===== src/rtl/piso_pkg.sv =====
// Shared constants for the 4-bit parallel-in / two-wire serial transmitter:
// frame width and the FSM state encoding exported on the debug port.
package piso_pkg;

  localparam int FRAME_W = 4;

  localparam logic [3:0] IDLE   = 4'd0;
  localparam logic [3:0] START  = 4'd1;
  localparam logic [3:0] B3_L   = 4'd2;
  localparam logic [3:0] B3_H   = 4'd3;
  localparam logic [3:0] B2_L   = 4'd4;
  localparam logic [3:0] B2_H   = 4'd5;
  localparam logic [3:0] B1_L   = 4'd6;
  localparam logic [3:0] B1_H   = 4'd7;
  localparam logic [3:0] B0_L   = 4'd8;
  localparam logic [3:0] B0_H   = 4'd9;
  localparam logic [3:0] STOP_L = 4'd10;
  localparam logic [3:0] STOP_H = 4'd11;

endpackage


===== src/rtl/piso_i2c_tx.sv =====
// Captures a 4-bit word on d_en and sends START, 4 bits MSB-first, STOP on scl/sda.
// scl/sda are decoded from the next state so they register alongside state.
module piso_i2c_tx
  import piso_pkg::*;
(
  input  logic               sclk,
  input  logic               rst,
  input  logic               d_en,
  input  logic [FRAME_W-1:0] data,
  output logic               scl,
  output logic               sda,
  output logic [3:0]         state
);

  logic [3:0]         next_state;
  logic               next_scl;
  logic               next_sda;
  logic               load;
  logic [FRAME_W-1:0] sr;

  // State, line and shift-register flops; reset aborts any frame without a STOP.
  always_ff @(posedge sclk or negedge rst) begin
    if (!rst) begin
      state <= IDLE;
      scl   <= 1'b1;
      sda   <= 1'b1;
      sr    <= {FRAME_W{1'b0}};
    end else begin
      state <= next_state;
      scl   <= next_scl;
      sda   <= next_sda;
      if (load) begin
        sr <= data;
      end else begin
        sr <= sr;
      end
    end
  end

  // Next-state logic: only IDLE looks at d_en; every other phase lasts one cycle.
  always_comb begin
    next_state = IDLE;
    load       = 1'b0;
    case (state)
      IDLE: begin
        if (d_en) begin
          next_state = START;
          load       = 1'b1;
        end else begin
          next_state = IDLE;
        end
      end
      START:   next_state = B3_L;
      B3_L:    next_state = B3_H;
      B3_H:    next_state = B2_L;
      B2_L:    next_state = B2_H;
      B2_H:    next_state = B1_L;
      B1_L:    next_state = B1_H;
      B1_H:    next_state = B0_L;
      B0_L:    next_state = B0_H;
      B0_H:    next_state = STOP_L;
      STOP_L:  next_state = STOP_H;
      STOP_H:  next_state = IDLE;
      default: next_state = IDLE;
    endcase
  end

  // Line decode for the state about to be entered; sr is stable through all bit phases.
  always_comb begin
    next_scl = 1'b1;
    next_sda = 1'b1;
    case (next_state)
      IDLE:    begin next_scl = 1'b1; next_sda = 1'b1;  end
      START:   begin next_scl = 1'b1; next_sda = 1'b0;  end
      B3_L:    begin next_scl = 1'b0; next_sda = sr[3]; end
      B3_H:    begin next_scl = 1'b1; next_sda = sr[3]; end
      B2_L:    begin next_scl = 1'b0; next_sda = sr[2]; end
      B2_H:    begin next_scl = 1'b1; next_sda = sr[2]; end
      B1_L:    begin next_scl = 1'b0; next_sda = sr[1]; end
      B1_H:    begin next_scl = 1'b1; next_sda = sr[1]; end
      B0_L:    begin next_scl = 1'b0; next_sda = sr[0]; end
      B0_H:    begin next_scl = 1'b1; next_sda = sr[0]; end
      STOP_L:  begin next_scl = 1'b0; next_sda = 1'b0;  end
      STOP_H:  begin next_scl = 1'b1; next_sda = 1'b0;  end
      default: begin next_scl = 1'b1; next_sda = 1'b1;  end
    endcase
  end

endmodule


===== config.mk =====
export PLATFORM = ihp-sg13g2
export DESIGN_NAME = piso_i2c_tx
export DESIGN_NICKNAME = d
export VERILOG_FILES = /design/src/rtl/piso_pkg.sv /design/src/rtl/piso_i2c_tx.sv
export SDC_FILE = /design/constraint.sdc
export NUM_CORES = 1
export LEC_CHECK = 0
export BUFFER_PORTS_ARGS = -buffer_cell sg13g2_buf_2
export CAP_MARGIN = 10
export CORE_AREA = 25 25 88 91
export DETAILED_ROUTE_END_ITERATION = 16
export DIE_AREA = 0 0 113 116
export PLACE_DENSITY = 0.4
export REMOVE_ABC_BUFFERS = 1
export SYNTH_ARGS = -nofsm -noshare
export SYNTH_HDL_FRONTEND = slang
export SYNTH_SLANG_ARGS = --single-unit

===== constraint.sdc =====
create_clock -name sclk -period 2.32 [get_ports sclk]
set_clock_uncertainty 0.2 [all_clocks]
set_input_delay 0.464 -clock sclk [delete_from_list [all_inputs] [get_ports sclk]]
set_output_delay 0.464 -clock sclk [all_outputs]
set_load 0.1 [all_outputs]

==> reports/results.ini <==
[power]
p_leak_nw=186
ir_drop_mv=2.93
p_seq_frac=0.444
swShare=0.414
p_comb_frac=0.485
power.switching_mw=0.365
p_clk_frac=0.071
finalPower_mw=0.883
power.density_nw_per_um2=829
p_int_mw=0.517

[drt]
vias=395
first_pass_iters=2
routed_wl_mm=1.75
viasPerCell=5.64
ant_nets=0
dr_wl_metal3_um=853
drc=0
wl_per_cell_um=25.0
wl_metal4_um=8
metal2_length_um=889
drt_iter0_markers=21
top_layer=Metal4

[grt]
grt_overflow_total=0
grt_pass1_wl_mm=2.79
grt_max_degree=9
track_usage=0.0201
antenna_found_initial=0
first_global_vias=438

[critical_path]
crit_end=state[3]
rr_endpoint=sda$_DFF_PN1_
worst-path-stages=1
path_cells=buf_2
cp.arrival_ns=0.63
timing.rr.start=state[2]$_DFF_PN0_
cp-startpoint=state[3]$_DFF_PN0_
path_delay_family=buffers and inverters
setup.worst_path.class=reg2out
slowest_stage=buf_2
end_kind=primary output
slowest_delay_ns=0.24
cp_num_buf_inv=1
crit_fanout=3
rrSetupSlack_ns=1.06
start_kind=flop
cp.required_ns=1.66
reg2reg_depth=6

[placement]
dp_hpwl_mm=1.41
globalplace.congestion=0.504
io_buffers=12

[finish]
utilization=0.266
synthToLayoutAreaGrowth_pct=17.2
final_layout_size_suffix_gt1_frac=0.229
n_fill_cell=289
antenna_cells=0
fin_nets=79

[hold_path]
hold_depth=1
min-delay-path-class=reg2reg
hold_start=state[0]$_DFF_PN0_

[sta]
max_freq_mhz=775
relSlewSlack=0.910
worst_pin_slew_ns=0.226
drv_slew=0
period_needed_ns=1.29
fin_tns_setup_ns=0
drv_fanout=0
hold_viol=0
setup_violations=0
fin_crit_sh=0.556
grt_setup_unrepaired=false

[synthesis]
synthesis.area_um2=909
synth_compound_area_frac=0.0997
synth_cell_type_count=19
synth_comb_area_leader=simple AND/OR/NAND/NOR gates
ys_warn_count=1
synthSimpleGateAreaFrac=0.200
synth_xor_area_frac=0.0319
avgSynthCellArea_um2=18.2
ys_ff_latch=10
synthesis.instances=50
ys_seq_area_frac=0.539
synthMuxAreaShare=0.0798

[floorplanning]
ios=13
die_w_um=113
start_util=0.227
die-area_um2=13100
num_tap_cells=0
rows=17
chipHeight_um=116
core-area_um2=4010

[cts]
postCtsHoldBufs=0
cts_tree=done
htree_levels=1
insertion_delay_ns=0.16
clk_pin_slew_worst_paths_ns=0.06
cts_sinks=10
cts_setup_buffers=0
clockBufferDepth=2
cts_resized=0
cts.root.buffer_cell=buf_2
cts-buffers-inserted=3

[run]
maxCapViolCount=0

[outcome]
status=complete, no violations

## worst min path at each step
| stage | to | slack (ns) |
|---|---|---|
| 2_1_floorplan | sr[3]$_DFFE_PN0P_ | 0.1 |
| 3_3_place_gp | state[0]$_DFF_PN0_ | 0.08 |
| 3_5_place_dp | state[0]$_DFF_PN0_ | 0.08 |
| 4_1_cts | state[0]$_DFF_PN0_ | 0.10 |
| 5_1_grt | state[0]$_DFF_PN0_ | 0.13 |
| 6_report | state[0]$_DFF_PN0_ | 0.1 |
## cell usage after synthesis, drive strengths merged
cell type   n  area (µm²)
and2        3        27.2
nor2b       2        18.1
buf         1        23.6
a22oi       2        21.7
o21ai       4        36.3
nor2        4        29.0
mux2        4        72.6
xnor2       1        14.5
nor3        4        43.5
nand2b      2        18.1
xor2        1        14.5
nand2       3        21.8
dfrbpq     10         490
a21oi       2        18.1
a221oi      1        14.5
nand3b      1        12.7
nor4        1        10.9
inv         4        21.8
## final cells by class
| class | instances | area, µm² | share of cell area |
|---|---|---|---|
| timing repair buffer | 18 | 152 | 0.143 |
| multi-input combinational | 35 | 374 | 0.351 |
| clock buffer | 3 | 27.2 | 0.0256 |
| sequential | 10 | 490 | 0.460 |
| inverter | 4 | 21.8 | 0.0204 |
## routing by layer
layer	track usage	up-vias
Metal5	0	-
Metal4	0	0
Metal3	0.0344	2
Metal2	0.0471	173
Metal1	-	220
## cell usage in the layout, fill, tap and decap left out, types with 3 or more instances in the layout
cell / instances
buf_2: 15
mux2_1: 4
and2_1: 3
o21ai_1: 4
inv_1: 4
nand2_1: 3
nor2_1: 4
buf_1: 6
dfrbpq_1: 10
nor3_1: 3
## cell families after synthesis
group / after synthesis
and+or+nand+nor: 20
muxes: 4
DFF: 10
xor gates and xnor gates: 2
buffers and inverters: 5
AOI/OAI and AO/OA: 9
## stage by stage
step | std cells | cell area, µm² | worst slack [ns] | hold slack (ns)
finish | 70 | 1070 | 1.03 | 0.0974
global route | 70 | 1070 | 0.920 | 0.133
CTS | 70 | 1070 | 1.01 | 0.103
detailed placement | 67 | 1040 | 1.05 | 0.0837
global placement | 67 | 1040 | 1.04 | 0.0795
floorplan | 49 | 885 | 0.968 | 0.0970
## sequential cells by signal, summed over array words and instances, names as in the netlist
name	flops
sr	4
state	4
scl	1
sda	1
## power groups by stage
stage          clock, mW  combinational, mW  sequential, mW
2_1_floorplan          0              0.204           0.525
3_3_place_gp           0              0.433           0.399
3_5_place_dp           0              0.432           0.400
4_1_cts           0.0664              0.434           0.395
5_1_grt           0.0720              0.465           0.402
6_report          0.0627              0.428           0.392
Note: power is estimated with default switching activity, not from simulation.
